**src/rtl/utils_pkg.sv**
```systemverilog
// Shared AXI4 types and constants for the Ethernet FIFO read master.
package utils_pkg;

    localparam int AXI_ADDR_WIDTH = 32;
    localparam int AXI_DATA_WIDTH = 32;
    localparam int AXI_ID_WIDTH   = 4;
    localparam int AXI_BYTES      = AXI_DATA_WIDTH / 8;
    localparam int AXI_SIZE       = $clog2(AXI_BYTES);
    localparam int AXI_4K         = 4096;

    localparam logic [1:0] AXI_BURST_INCR  = 2'b01;
    localparam logic [1:0] AXI_RESP_OKAY   = 2'b00;
    localparam logic [1:0] AXI_RESP_SLVERR = 2'b10;

    typedef logic [AXI_ADDR_WIDTH-1:0] axi_addr_t;
    typedef logic [AXI_DATA_WIDTH-1:0] axi_data_t;
    typedef logic [AXI_ID_WIDTH-1:0]   axi_id_t;

    typedef enum logic [1:0] {
        IDLE,
        ADDR,
        DATA
    } rd_master_st_t;

    typedef struct packed {
        axi_id_t                awid;
        axi_addr_t              awaddr;
        logic [7:0]             awlen;
        logic [2:0]             awsize;
        logic [1:0]             awburst;
        logic                   awlock;
        logic [3:0]             awcache;
        logic [2:0]             awprot;
        logic                   awvalid;
        axi_data_t              wdata;
        logic [AXI_BYTES-1:0]   wstrb;
        logic                   wlast;
        logic                   wvalid;
        logic                   bready;
        axi_id_t                arid;
        axi_addr_t              araddr;
        logic [7:0]             arlen;
        logic [2:0]             arsize;
        logic [1:0]             arburst;
        logic                   arlock;
        logic [3:0]             arcache;
        logic [2:0]             arprot;
        logic                   arvalid;
        logic                   rready;
    } s_axi_mosi_t;

    typedef struct packed {
        logic                   awready;
        logic                   wready;
        axi_id_t                bid;
        logic [1:0]             bresp;
        logic                   bvalid;
        logic                   arready;
        axi_id_t                rid;
        axi_data_t              rdata;
        logic [1:0]             rresp;
        logic                   rlast;
        logic                   rvalid;
    } s_axi_miso_t;

endpackage

```
**src/rtl/eth_burst_calc.sv**
```systemverilog
// Beats for the next burst: min of remaining beats, MAX_BURST and the room left in the 4 KB page.
module eth_burst_calc
    import utils_pkg::*;
#(
    parameter int MAX_BURST = 16
) (
    input  logic [11:0] addr_lo,
    input  logic [15:0] rem,
    output logic [8:0]  blen
);

    logic [12:0] room_bytes;
    logic [12:0] room_beats;
    logic [15:0] cand;

    assign room_bytes = 13'(AXI_4K) - {1'b0, addr_lo};
    assign room_beats = room_bytes >> AXI_SIZE;

    always_comb begin
        cand = rem;
        if (cand > 16'(MAX_BURST)) cand = 16'(MAX_BURST);
        if (cand > 16'(room_beats)) cand = 16'(room_beats);
        blen = 9'(cand);
    end

endmodule

```
**src/rtl/eth_fifo_rd_master.sv**
```systemverilog
// AXI4 read initiator: splits a (address, beats) command into 4 KB-safe INCR bursts, one outstanding.
module eth_fifo_rd_master
    import utils_pkg::*;
#(
    parameter int MAX_BURST = 16,
    parameter int AXI_ID    = 0
) (
    input  logic        clk,
    input  logic        rst,
    input  logic        cmd_valid_i,
    output logic        cmd_ready_o,
    input  axi_addr_t   cmd_addr_i,
    input  logic [15:0] cmd_beats_i,
    output s_axi_mosi_t axi_mosi_o,
    input  s_axi_miso_t axi_miso_i,
    output axi_data_t   data_o,
    output logic        data_valid_o,
    input  logic        data_ready_i,
    output logic        data_last_o,
    output logic        busy_o,
    output logic        err_o
);

    localparam axi_id_t ID_VAL = axi_id_t'(AXI_ID);

    rd_master_st_t state;
    axi_addr_t     addr;
    logic [15:0]   rem;
    logic [8:0]    beat_cnt;
    logic [8:0]    blen;
    logic          cmd_ready;
    logic          arvalid;
    logic          err;
    logic          cmd_hs;
    logic          ar_hs;
    logic          r_hs;
    logic          last_in_burst;
    logic          err_set;
    logic          unused_miso;

    eth_burst_calc #(.MAX_BURST(MAX_BURST)) u_burst_calc (
        .addr_lo (addr[11:0]),
        .rem     (rem),
        .blen    (blen)
    );

    assign cmd_hs        = cmd_valid_i & cmd_ready;
    assign ar_hs         = arvalid & axi_miso_i.arready;
    assign r_hs          = (state == DATA) & axi_miso_i.rvalid & data_ready_i;
    assign last_in_burst = (beat_cnt == 9'd1);

    // Protocol checks only flag; burst length is always taken from our own counter.
    assign err_set = (axi_miso_i.rvalid & (state != DATA))
                   | (r_hs & ((axi_miso_i.rresp != AXI_RESP_OKAY)
                            | (axi_miso_i.rid != ID_VAL)
                            | (axi_miso_i.rlast != last_in_burst)));

    always_comb begin
        axi_mosi_o         = '0;
        axi_mosi_o.arid    = ID_VAL;
        axi_mosi_o.araddr  = addr;
        axi_mosi_o.arlen   = 8'(blen - 9'd1);
        axi_mosi_o.arsize  = 3'(AXI_SIZE);
        axi_mosi_o.arburst = AXI_BURST_INCR;
        axi_mosi_o.arvalid = arvalid;
        axi_mosi_o.rready  = (state == DATA) & data_ready_i;
    end

    assign cmd_ready_o  = cmd_ready;
    assign data_o       = axi_miso_i.rdata;
    assign data_valid_o = (state == DATA) & axi_miso_i.rvalid;
    assign data_last_o  = data_valid_o & last_in_burst & (rem == 16'd0);
    assign busy_o       = (state != IDLE);
    assign err_o        = err;

    assign unused_miso = ^{axi_miso_i.awready, axi_miso_i.wready, axi_miso_i.bid,
                           axi_miso_i.bresp, axi_miso_i.bvalid};

    always_ff @(posedge clk) begin
        if (rst) begin
            state     <= IDLE;
            cmd_ready <= 1'b0;
            arvalid   <= 1'b0;
            err       <= 1'b0;
            addr      <= '0;
            rem       <= '0;
            beat_cnt  <= '0;
        end else begin
            case (state)
                IDLE: begin
                    cmd_ready <= 1'b1;
                    if (cmd_hs) begin
                        addr <= cmd_addr_i;
                        rem  <= cmd_beats_i;
                        err  <= 1'b0;
                        if (cmd_beats_i != 16'd0) begin
                            state     <= ADDR;
                            arvalid   <= 1'b1;
                            cmd_ready <= 1'b0;
                        end
                    end
                end
                ADDR: begin
                    if (ar_hs) begin
                        arvalid  <= 1'b0;
                        state    <= DATA;
                        beat_cnt <= blen;
                        addr     <= addr + (axi_addr_t'(blen) << AXI_SIZE);
                        rem      <= rem - 16'(blen);
                    end
                end
                DATA: begin
                    if (r_hs) begin
                        beat_cnt <= beat_cnt - 9'd1;
                        if (last_in_burst) begin
                            if (rem != 16'd0) begin
                                state   <= ADDR;
                                arvalid <= 1'b1;
                            end else begin
                                state     <= IDLE;
                                cmd_ready <= 1'b1;
                            end
                        end
                    end
                end
                default: state <= IDLE;
            endcase
            if (err_set) err <= 1'b1;
        end
    end

endmodule

```
**config.mk**
```make
export PLATFORM = asap7
export DESIGN_NAME = eth_fifo_rd_master
export DESIGN_NICKNAME = d
export VERILOG_FILES = /design/src/rtl/utils_pkg.sv /design/src/rtl/eth_burst_calc.sv /design/src/rtl/eth_fifo_rd_master.sv
export SDC_FILE = /design/constraint.sdc
export NUM_CORES = 1
export LEC_CHECK = 0
export BUFFER_PORTS_ARGS = -buffer_cell BUFx4_ASAP7_75t_R
export CAP_MARGIN = 15
export CORE_MARGIN = 1
export CORE_UTILIZATION = 45
export CORNER = BC
export CTS_CLUSTER_DIAMETER = 40
export DETAILED_ROUTE_END_ITERATION = 10
export PLACE_DENSITY_LB_ADDON = 0.08
export SLEW_MARGIN = 20
export SYNTH_ARGS = -nofsm -noshare
export SYNTH_HDL_FRONTEND = slang
export SYNTH_HIERARCHICAL = 1
export SYNTH_MINIMUM_KEEP_SIZE = 0
export SYNTH_SLANG_ARGS = --single-unit
export TNS_END_PERCENT = 20
```
**constraint.sdc**
```tcl
# times in ps, capacitances in fF
create_clock -name clk -period 962 [get_ports clk]
set_input_delay 48.1 -clock clk [delete_from_list [all_inputs] [get_ports clk]]
set_output_delay 48.1 -clock clk [all_outputs]
set_load 3 [all_outputs]
```
After elaboration in Yosys (flattened, before gate mapping)
Cells that the tools add are included.

word-level totals
  bits in latches = 0
  bits in writable memories = 0
  word-level logic and storage cells = 91
  memories = 0
  bits in read-only memories = 0
  register bits = 62
  input port bits = 102

operators by class
  bitwise logic cells = 12
  magnitude comparators = 2
  add/sub/neg operators = 5
  reduce and logical (&&, ||, !) cells = 19
  $mul = 0
  equal/unequal tests = 12
  muxes and demuxes = 34
  divide/modulo/power cells = 0
  shifts and indexed selects = 0

operators by type and width
  cell                    number
  $mux 32                 2
  $pmux 32 s2             1
  $mux 16                 3
  $add 32x11->32          1
  $pmux 16 s2             1
  $reduce_bool 16->1      2
  $mux 9                  3
  $pmux 9 s2              1
  $gt 16x11->1            1
  $gt 16x5->1 const B     1
  $logic_not 16->1        1
  $sub 16x9->16           1
  $mux 1                  15
  $ne 2x2->1 const B      7
  $reduce_bool 2->1       7
  $sub 13x12->13 const A  1
  $mux 2                  5
  $and 1x1->1             9
  $eq 9x1->1 const B      1
  $sub 9x1->9 const B     1
  $sub 8x1->8 const B     1
  $reduce_and 7->1        1
  $pmux 2 s3              1
  $reduce_and 3->1        2
  13 further kinds        15

Logic depth before layout (Yosys ltp)
Gate-level depths: netlist of the first run.

  depth in word-level cells = 7
  gate-level depth with buffers = 20
  mapped depth without buffers = 18

Hierarchy
The synthesis of the first run kept the hierarchy.

by module, submodules not included
  module              cells an instance  seq. area each (um^2)  instances  area each (um^2)
  eth_fifo_rd_master  806                18.079                 1          86.722
  eth_burst_calc      59                 0.000                  1          5.540

Least setup slack after synthesis of the first run
OpenSTA, ideal clock, no wires.

  kind = reg-to-reg
  start = register addr[2]
  end = register addr[20]
  stages on the path, launching flop included = 20
  arrival = 449.9 ps
  setup time = 15.1 ps
  setup slack = 497.0 ps
  path through = DFFHQNx1 INVx1 OR5x1 OR3x4 AND2x2 NOR2x1 OA21x2 AND3x1 AO21x1 BUFx2 AND2x2 FAx1 MAJx2 MAJx2 OA21x2 OAI21x1 BUFx2 AND4x1 OA21x2 OA21x2

between the ends
  word-level cells in the longest chain between the ends = 6

RTL lines
  what                    RTL line                   source
  start, declared         eth_fifo_rd_master.sv:27   axi_addr_t addr;
  start signal, assigned  eth_fifo_rd_master.sv:93   addr <= cmd_addr_i;
  start signal, assigned  eth_fifo_rd_master.sv:108  addr <= addr + (axi_addr_t'(blen) << AXI_SIZE);
  $sub 13x12->13 (*)      eth_burst_calc.sv:16       assign room_bytes = 13'(AXI_4K) - {1'b0, addr_lo};
  $gt 16x11->1            eth_burst_calc.sv:22       if (cand > 16'(room_beats)) cand = 16'(room_beats);
  $mux 9 (*)              eth_burst_calc.sv:22
  named net blen[0]       eth_fifo_rd_master.sv:30   logic [8:0] blen;
  $add 32x11->32 (*)      eth_fifo_rd_master.sv:108
  $mux 32 (*)             eth_fifo_rd_master.sv:104  if (ar_hs) begin
  $pmux 32 s2 (*)         eth_fifo_rd_master.sv:89   case (state)

The timed path passes the listed nets; every way through them passes the cells marked *. The select of a mux whose other input is x is not followed.
A chain may end at the register's enable or synchronous reset.

==> results of run 1 <==
==> logic make-up after synthesis <==
group,synth area share [%]
buffers and inverters,19.9
AND/OR/NAND/NOR,25.6
AO/OA/AOI/OAI,26.1
flip-flops,19.6
XOR/XNOR,6.67
adder cells (fa/ha/maj),2.01
other,0.142
==> worst max-delay path: stages, from the launching register on <==
cell      delay (ps)
DFFHQNx1          47
INVx1             23
OR5x1             44
OR3x4             36
AND2x2            21
NOR2x1            12
OA21x2            23
NAND2x1           11
AO21x1            43
OR3x1             38
OR2x2             23
OR3x1             27
OR2x2             20
XNOR2x2           20
BUFx4             19
==> synth_stat cells, drive strengths merged <==
cell type / instances / share of area (%)
BUF: 195 / 16
INV: 84 / 4.0
AO21: 65 / 6.2
DFFHQN: 62 / 20
AND2: 50 / 4.7
OA21: 44 / 4.9
NAND2: 36 / 3.4
AND3: 35 / 3.3
OR3: 34 / 3.3
XNOR2: 25 / 4.4
NOR2: 24 / 2.3
OA211: 24 / 3.0
OR4: 24 / 2.7
AND4: 20 / 2.2
AOI21: 17 / 2.1
OR2: 16 / 1.5
OAI21: 15 / 1.9
XOR2: 13 / 2.3
AO32: 11 / 1.4
MAJ: 11 / 1.6
AO221: 10 / 1.6
AO22: 8 / 1.1
OR5: 8 / 1.0
AOI211: 7 / 1.3
AND5: 6 / 0.76
OAI22: 5 / 0.79
AOI22: 4 / 0.63
AO211: 2 / 0.51
FA: 2 / 0.44
OA31: 2 / 0.47
TIELO: 2 / 0.095
NAND3: 1 / 0.17
NOR3: 1 / 0.17
OA22: 1 / 0.16
TIEHI: 1 / 0.047
==> through the flow <==
stage | setup slack (ps) | total power, W | utilization, % | cell area [µm²]
after floorplan | 497 | 0.000328 | - | 97.3
after global placement | 472 | 0.000351 | 48.4 | 96.8
after detailed placement | 470 | 0.000352 | 48.4 | 96.8
after CTS | 452 | 0.000420 | 49.1 | 98.3
after global routing | 436 | 0.000434 | 49.1 | 98.3
final | 453 | 0.000421 | 49.1 | 98.3
==> final timing paths <==
kind,end,slack (ps),depth (start not counted)
setup reg to reg,addr[24],469,17
hold reg to reg,addr[3],41,1
hold / removal,addr[1],25,2
setup / recovery,axi_mosi_o[22],453,14
==> power by group through the flow <==
| stage | Combinational [W] | Clock (W) | Sequential, W |
|---|---|---|---|
| floorplan | 0.000203 | 0 | 0.000125 |
| finish | 0.000226 | 0.0000703 | 0.000124 |
| global placement | 0.000223 | 0 | 0.000127 |
| detailed placement | 0.000224 | 0 | 0.000127 |
| global route | 0.000235 | 0.0000744 | 0.000125 |
| CTS | 0.000225 | 0.0000710 | 0.000124 |
==> layer usage <==
metal  track usage [%]  share of wire (%)  vias up
M1                   -                  -     2787
M2                22.6                 37     3961
M3                20.5                 47      568
M4                3.53                 11      183
M5                3.48                5.6       14
M6               0.191               0.13        0
M7                   0                  0        -
==> flip-flops by register name (all words and copies together), names as in the netlist <==
register     flops
addr            32
arvalid          1
beat_cnt         9
cmd_ready_o      1
err_o            1
rem             16
state            2
==> cell usage in the layout (no fill, tap or decap), types with 8 or more instances in the layout <==
| cell type | instances |
|---|---|
| OA211x2 | 24 |
| OR4x1 | 24 |
| OR2x2 | 16 |
| MAJx2 | 11 |
| AO221x1 | 10 |
| NAND2x1 | 35 |
| XOR2x2 | 13 |
| OA21x2 | 44 |
| AND3x1 | 35 |
| XNOR2x2 | 21 |
| OR3x1 | 31 |
| AO32x1 | 11 |
| INVx1 | 83 |
| OAI21x1 | 15 |
| OR5x1 | 8 |
| AND4x1 | 20 |
| NOR2x1 | 24 |
| BUFx4 | 116 |
| AND2x2 | 50 |
| AO21x1 | 64 |
| TIELOx1 | 116 |
| AO22x1 | 8 |
| AOI21x1 | 17 |
| DFFHQNx1 | 62 |
==> area by class of cell <==
class | instances | area (µm²) | area share [%]
clock buffer | 13 | 1.37 | 1.39
clock inverter | 1 | 0.0729 | 0.0742
inverter | 84 | 3.69 | 3.75
multi-input combinational | 521 | 55.8 | 56.8
sequential | 62 | 18.1 | 18.4
tap | 104 | 3.03 | 3.09
tie | 118 | 5.16 | 5.25
timing repair buffer | 109 | 11.1 | 11.3
==> flow_summary.toml, run 1 <==
[pwr]
power_frac_seq_pct = 29.5
leakage_nw = 65.3
powerDensity_nw_per_um2 = 4280
clock_power_share_pct = 16.7
ir_drop_mv = 1.11
switching_share_pct = 38.8
intPower_w = 0.000257
p_comb_share_pct = 53.8
p_switching_w = 0.000163

[finish]
drive_gt1_share_pct = 34.5
area_delta_synth_final_pct = 6.51
nets = 1009
n_fill_cell = 1133
insertedDiodeCount = 0
stdcell_count = 1012

[timing]
slew_violations = 0
rsz0062_at_grt = "no"
worstMarginPinSlew_ps = 236
min_period_ps = 509
setup_tns_ps = 0
finalHoldViolCount = 0
max-slew-margin-rel_pct = 26.3
finalSetupViolCount = 0
fmax_mhz = 1970
worst_clock_skew_ps = 3.43
timing.hold.ws_ps = 25.2
finalCritPeriodShare_pct = 52.9

[synthesis]
syn_inst = 865
synth_area_um2 = 92.3
ys_seq_elements = 62
yosysUniqueCellTypes = 41
synth_area_per_cell_um2 = 0.107
ys_warn_count = 33
ys_seq_area_share_pct = 19.6

[floorplan]
pin_count = 295
die-area_um2 = 266
rows = 52
die_h_um = 16.3
start_util_pct = 46.1
die_w_um = 16.3
core-area_um2 = 200

[clocking]
cts.sinks = 62
cts-root-buf = "BUFx4"
cts_setup_buffers = 0
cts_hold_buffers = 0
cts_max_level = 3
clock_path_buffers = 2
ctsResizeCount = 0
cts.clk_slew.worst_paths_ps = 16
numCtsBuffers = 9
tritoncts = "done"
clk_latency_ps = 47

[detailed_routing]
wl_m2_um = 856
drtIter0Drc = 188
ant_nets = 0
vias_per_cell = 7.42
dr.pass1.iters = 4
wire_per_inst_um = 2.29
route.vias.total = 7513
wl_m3_um = 1080
wl_m4_um = 247
drc = 0
routed_wl_um = 2320

[setup_path]
worstPathArrival_ps = 461
crit_start = "addr[2]"
path_max_fanout = 10
start_kind = "flop"
endpoint_kind = "primary output"
worst-setup-path-type = "flop to primary output"
worstReg2RegStart = "addr[2]"
worst-endpoint-required_ps = 914

[min_path]
hold_class = "primary input to flop"
holdCritStartpoint = "cmd_addr_i[1]"

[place]
place.gp.congestion = 0.575
dp.final_hpwl_um = 1720
placed_cells = 998
portBuffers = 107

[global_route]
grt_max_degree = 64
grt_use_total_pct = 10.3
grt_pass1_wl_um = 3530
grt_pass1_vias = 7057
overflow = 0

[run]
max_cap_viol_count = 0

[run_status]
status = "finished clean"
Note: power is estimated with default switching activity, not from simulation.
==> run 2: changes to the inputs <==
clock period = 476 ps   (was 962 ps; I/O delays follow)
==> run 2 against run 1 <==
- via count decreased by 0.16%
- worst setup slack got worse by 430 ps
- cell area increased by 2.6%
- sequential power increased by 100%
- clock skew increased by 0.13 ps
- routed wire length about the same
- hold slack got worse by 19 ps
- flip-flop and latch count unchanged
- critical endpoint unchanged
- largest cell class unchanged
==> flow_summary.toml, run 2 (same netlist as run 1, synthesis figures left out) <==
[finish]
drive_gt1_share_pct = 36.2
biggestRegsByFlops = "addr (32), rem (16), beat_cnt (9)"
regMostFlops = "addr"
insertedDiodeCount = 0
area_delta_synth_final_pct = 9.26
layout_common_cells = "TIELOx1 (116), BUFx4 (116), INVx1 (83)"
largest_reg_flops = 32
nets = 1028

[setup_path]
endpoint_kind = "primary output"
path_cells = "INVx1 > BUFx3 > OR3x4 > XOR2x2 > OAI22x1 > AND4x1 > OR3x1 > AND3x1 > AO21x2 > BUFx3 > OR3x1 > OR2x2 > OR3x1 > OR2x2 > XNOR2x2 > BUFx4"
r2r_slack_ps = 27
r2r_cells = 18
worstReg2RegStart = "addr[2]"
worstReg2RegEnd = "addr[26]"
cpMaxStageDelayCell = "DFFHQNx1"
crit_path_frequent_cell = "OR3x1"
worstPathArrival_ps = 434
start_kind = "flop"
timing.critical_path.buf_inv = 4
worst-setup-path-type = "flop to primary output"
cp_top_family = "simple AND/OR/NAND/NOR gates"
path_max_fanout = 7
slowest_delay_ps = 40
worst-endpoint-required_ps = 452

[detailed_routing]
wire_per_inst_um = 2.25
ant_nets = 0
dr.pass1.iters = 6
drtIter0Drc = 177
vias_per_cell = 7.26
routed_wl_um = 2320
wl_m3_um = 1080
wl_m4_um = 237
wl_m2_um = 870
drc = 0
route.vias.total = 7501

[pwr]
powerDensity_nw_per_um2 = 9130
power_w = 0.000920
ir_drop_mv = 2.08
leakage_nw = 68.1

[floorplan]
rows = 52
die_h_um = 16.3
die_w_um = 16.3
core-area_um2 = 200
die-area_um2 = 266
pin_count = 295
start_util_pct = 46.1

[timing]
finalCritPeriodShare_pct = 96.1
min_period_ps = 458
worstMarginPinSlew_ps = 203
worst_clock_skew_ps = 3.56
finalHoldViolCount = 0
finalSetupViolCount = 0
max-slew-margin-rel_pct = 36.5
slew_violations = 0
setup_tns_ps = 0
fmax_mhz = 2190
rsz0062_at_grt = "no"

[clocking]
numCtsBuffers = 9
cts.clk_slew.worst_paths_ps = 17
cts.sinks = 62
cts-root-buf = "BUFx4"
clock_path_buffers = 2
tritoncts = "done"
cts_max_level = 3
clk_latency_ps = 48

[global_route]
grt_pass1_wl_um = 3530
grt_max_degree = 64
grt_pass1_vias = 7149
overflow = 0
grt_use_total_pct = 10.3

[min_path]
min_delay_path_depth = 3
holdCritStartpoint = "cmd_beats_i[8]"
hold_class = "primary input to flop"
hold_end = "rem[8]"

[place]
place.gp.congestion = 0.591
dp.final_hpwl_um = 1760
portBuffers = 107

[run]
max_cap_viol_count = 0

[run_status]
status = "finished clean"
[run 2: cell count changes in the layout (fill, tap and decap cells not counted), sizes merged]
cell,delta
BUF,+22
INV,-1
[run 2: cell type report]
| cell class | instances | area [µm²] |
|---|---|---|
| clock buffers | 16 | 2.32 |
| fillers | 1148 | 99.3 |
| inverters | 84 | 3.69 |
| multi-input cells | 521 | 55.8 |
| flip-flops and latches | 62 | 18.1 |
| well taps | 104 | 3.03 |
| tie cells | 118 | 5.16 |
| repair buffers | 128 | 12.7 |
[run 2: through the flow]
step	worst slack [ps]	utilization (%)	area (µm²)	cells	hold slack, ps
final	18.4	50.4	101	1033	6.45
after global routing	4.80	50.4	101	1033	2.91
after CTS	0.528	50.3	101	1031	4.77
after detailed placement	23.0	49.0	98.1	1012	41.1
after global placement	25.7	49.0	98.1	1012	40.2
after floorplan	11.0	-	97.3	980	34.9
[run 2: worst max-delay path by stage]
stage / startpoint / to / slack [ps] / cells past startpoint
2_1_floorplan: addr[2] / addr[20] / 11 / 19
3_3_place_gp: rem[7] / addr[24] / 26 / 17
3_5_place_dp: rem[7] / addr[24] / 23 / 17
4_1_cts: addr[4] / axi_mosi_o[22] / 0.5 / 15
5_1_grt: addr[2] / axi_mosi_o[22] / 5 / 16
6_report: addr[2] / axi_mosi_o[22] / 18 / 16
[run 2: worst min-delay path, delay by kind of cell]
kind | cells | cell delay [ps]
compound gates | 1 | 15
buf+inv | 1 | 16
simple gates | 1 | 11
[run 2: power breakdown]
part | internal [W] | leakage, nW | switching, W | total [W]
sequential | 0.000226 | 10.1 | 0.0000214 | 0.000248
combinational | 0.000232 | 56.0 | 0.000237 | 0.000468
clock | 0.000125 | 2.00 | 0.0000787 | 0.000204
[run 2: metal layers]
layer / share of wire, % / track usage [%] / vias to the layer above
M7: 0 / 0 / -
M6: 0.13 / 0.191 / 0
M5: 5.6 / 3.63 / 14
M4: 10 / 3.17 / 182
M3: 47 / 20.7 / 532
M2: 37 / 22.5 / 3944
M1: - / - / 2829
[run 2: what timing repair did]
item                       4_1_cts  5_1_grt
resized for setup                0        2
hold endpoints to repair         2        0
setup endpoints to repair        1        1
pin swaps                        0        2
hold buffers                     2        0
setup buffers                    1        3
==> run 3: changes to the inputs <==
ABC_AREA = 1   (was unset)
==> run 3 against run 2 <==
- via count rose by 12%
- maximum frequency rose by 1.1%
- combinational power rose by 14%
- first-iteration DRC count fell by 55%
- non-clock buffer count rose by 9
- clock skew rose by 1.2 ps
- register-to-register slack improved by 11 ps
- critical path type unchanged
- largest power group unchanged
- highest routed layer unchanged
==> flow_summary.toml, run 3 <==
[run_status]
status = "finished clean"

[floorplan]
die-area_um2 = 318
pin_count = 295
start_util_pct = 45.7
core-area_um2 = 247
rows = 58
die_w_um = 17.8
die_h_um = 17.8

[synthesis]
syn_inst = 1049
synth_top_area_share_pct = 16.0
ys_seq_elements = 62
synthTopCellsByCount = "BUFx2 (165), INVx1 (106), AOI21x1 (85)"
synth_area_per_cell_um2 = 0.107
synth_area_um2 = 113
postSynth.asyncResetShare_pct = 0
ys_warn_count = 33
synth.most_common_cell = "BUFx2"
synth_area_leaders = "DFFHQNx1 (16%), BUFx2 (11%), AOI21x1 (8.8%)"
post-synth-top-area-cell = "DFFHQNx1"
synthFlopType = "DFFHQNx1"
ys_seq_area_share_pct = 16.0
yosysUniqueCellTypes = 46

[finish]
stdcell_count = 1246
multi_input_comb_area_um2 = 73.1
drive_gt1_share_pct = 33.6
seq_area_um2 = 18.1
final_cell_area_um2 = 122
insertedDiodeCount = 0
layout_common_cells = "TIELOx1 (116), BUFx4 (116), INVx1 (103)"
nets = 1229
utilization_pct = 49.3
area_delta_synth_final_pct = 7.89
n_fill_cell = 1481
biggestRegsByFlops = "addr (32), rem (16), beat_cnt (9)"
largest_reg_flops = 32
regMostFlops = "addr"

[global_route]
grt_use_total_pct = 9.80
overflow = 0
grt_pass1_vias = 7805
grt_max_degree = 43
grt_pass1_wl_um = 4000

[min_path]
hold_class = "primary input to flop"
holdCritStartpoint = "cmd_addr_i[16]"
min_delay_path_depth = 4
hold_end = "addr[16]"

[place]
place.gp.congestion = 0.562
portBuffers = 107
dp.final_hpwl_um = 2070
placed_cells = 1215
dpl_cell_area_um2 = 118

[pwr]
switching_share_pct = 43.2
clock_power_share_pct = 19.8
p_switching_w = 0.000421
p_comb_share_pct = 54.9
ir_drop_mv = 2.69
intPower_w = 0.000554
power_frac_seq_pct = 25.3
leakage_nw = 79.1
powerDensity_nw_per_um2 = 8010

[detailed_routing]
drc = 0
drtIter0Drc = 80
wire_per_inst_um = 2.09
route.vias.total = 8378
dr.pass1.iters = 2
vias_per_cell = 6.72
ant_nets = 0
routed_wl_um = 2610

[setup_path]
r2r_slack_ps = 37
worstReg2RegEnd = "addr[26]"
worstPathArrival_ps = 429
worst-endpoint-required_ps = 452
start_kind = "flop"
endpoint_kind = "primary output"
path_max_fanout = 7
worst-setup-path-type = "flop to primary output"
worstReg2RegStart = "rem[14]"
r2r_cells = 24

[clocking]
cts_max_level = 3
numCtsBuffers = 9
cts.sinks = 62
clk_latency_ps = 49
tritoncts = "done"
clock_path_buffers = 2
cts-root-buf = "BUFx4"
cts.clk_slew.worst_paths_ps = 19

[timing]
rsz0062_at_grt = "no"
slew_violations = 0
setup_tns_ps = 0
finalHoldViolCount = 0
worst_clock_skew_ps = 4.77
finalSetupViolCount = 0
worstMarginPinSlew_ps = 149
max-slew-margin-rel_pct = 53.6
min_period_ps = 453
finalCritPeriodShare_pct = 95.1
fmax_mhz = 2210

[run]
max_cap_viol_count = 0
-- run 3: cell count changes after synthesis, moves of 16 or more --
| cell | before | now |
|---|---|---|
| INVx1 | 83 | 106 |
| NOR2x1 | 24 | 79 |
| OR4x1 | 24 | 8 |
| OR3x1 | 31 | 0 |
| OAI21x1 | 15 | 77 |
| OA21x2 | 44 | 61 |
| BUFx2 | 189 | 165 |
| NAND2x1 | 36 | 84 |
| INVx2 | 1 | 17 |
| AOI21x1 | 17 | 85 |
| OA211x2 | 24 | 6 |
-- run 3: power by group through the flow --
stage	combinational, W	sequential, W	clock, W
after floorplan	0.000478	0.000254	0
after global placement	0.000524	0.000255	0
after detailed placement	0.000525	0.000255	0
after CTS	0.000527	0.000248	0.000194
after global routing	0.000560	0.000248	0.000200
final	0.000535	0.000247	0.000192
-- run 3: metal layers --
metal | track usage (%) | wire [µm] | vias up
M1 | - | - | 3258
M4 | 2.94 | 231 | 171
M6 | 0.232 | 4 | 0
M5 | 2.60 | 103 | 16
M2 | 24.6 | 1120 | 4466
M7 | 0 | 0 | -
M3 | 17.8 | 1150 | 467
-- run 3: area by class of cell --
type	instances	share of cell area (%)
Timing Repair Buffer	137	11.1
Tap cell	116	2.78
Inverter	130	5.15
Tie cell	118	4.24
Sequential cell	62	14.9
Clock inverter	1	0.0599
Clock buffer	15	1.68
Multi-Input combinational cell	667	60.1
-- run 3: worst max path at each step --
stage                     startpoint              to  slack [ps]
after global routing         rem[12]  axi_mosi_o[22]         0.7
after global placement       rem[10]        addr[22]          32
after CTS                    rem[10]  axi_mosi_o[22]          10
after floorplan              addr[3]        addr[22]          37
final                        rem[12]  axi_mosi_o[22]          23
after detailed placement     rem[10]        addr[22]          31
-- run 3: repair_timing --
action / CTS / global route
setup endpoints to repair: 0 / 1
gates resized for setup: 0 / 5
endpoints found under the hold margin: 7 / 0
setup buffers: 0 / 8
hold buffers: 7 / 0
-- run 3: through the flow --
step	hold WS, ps	setup WS [ps]	total power [W]
after floorplan	28.3	36.8	0.000732
after global placement	36.2	32.0	0.000779
after detailed placement	36.6	30.7	0.000779
after CTS	2.33	10.4	0.000969
after global routing	2.49	0.718	0.00101
final	4.51	23.2	0.000974
-- run 3: kinds of logic (layout without fill, tap and decap cells) --
| logic type | count (synthesis) | after routing | synth area share, % |
|---|---|---|---|
| simple gates | 327 | 327 | 29.4 |
| fa+ha+maj | 3 | 3 | 0.479 |
| compound gates | 294 | 294 | 28.7 |
| other cells | 3 | 118 | 0.116 |
| xor+xnor | 43 | 43 | 6.22 |
| buf+inv | 317 | 283 | 19.0 |
| flops | 62 | 62 | 16.0 |
-- run 3: worst max-delay path, stage by stage, from the launching register on --
cell,delay [ps]
DFFHQNx1,42
INVx1,19
NOR2x1,15
NAND2x2,13
NOR2x2,16
NAND3x2,29
NOR2x2,17
NOR2x1,12
AOI21x1,11
AOI21x1,23
NOR3x1,19
NOR2x2,14
BUFx3,20
NOR2x1,13
NAND2x1,18
NOR2x1,14
NAND2x1,15
NOR2x1,15
NAND2x1,11
XOR2x2,20
BUFx4,20
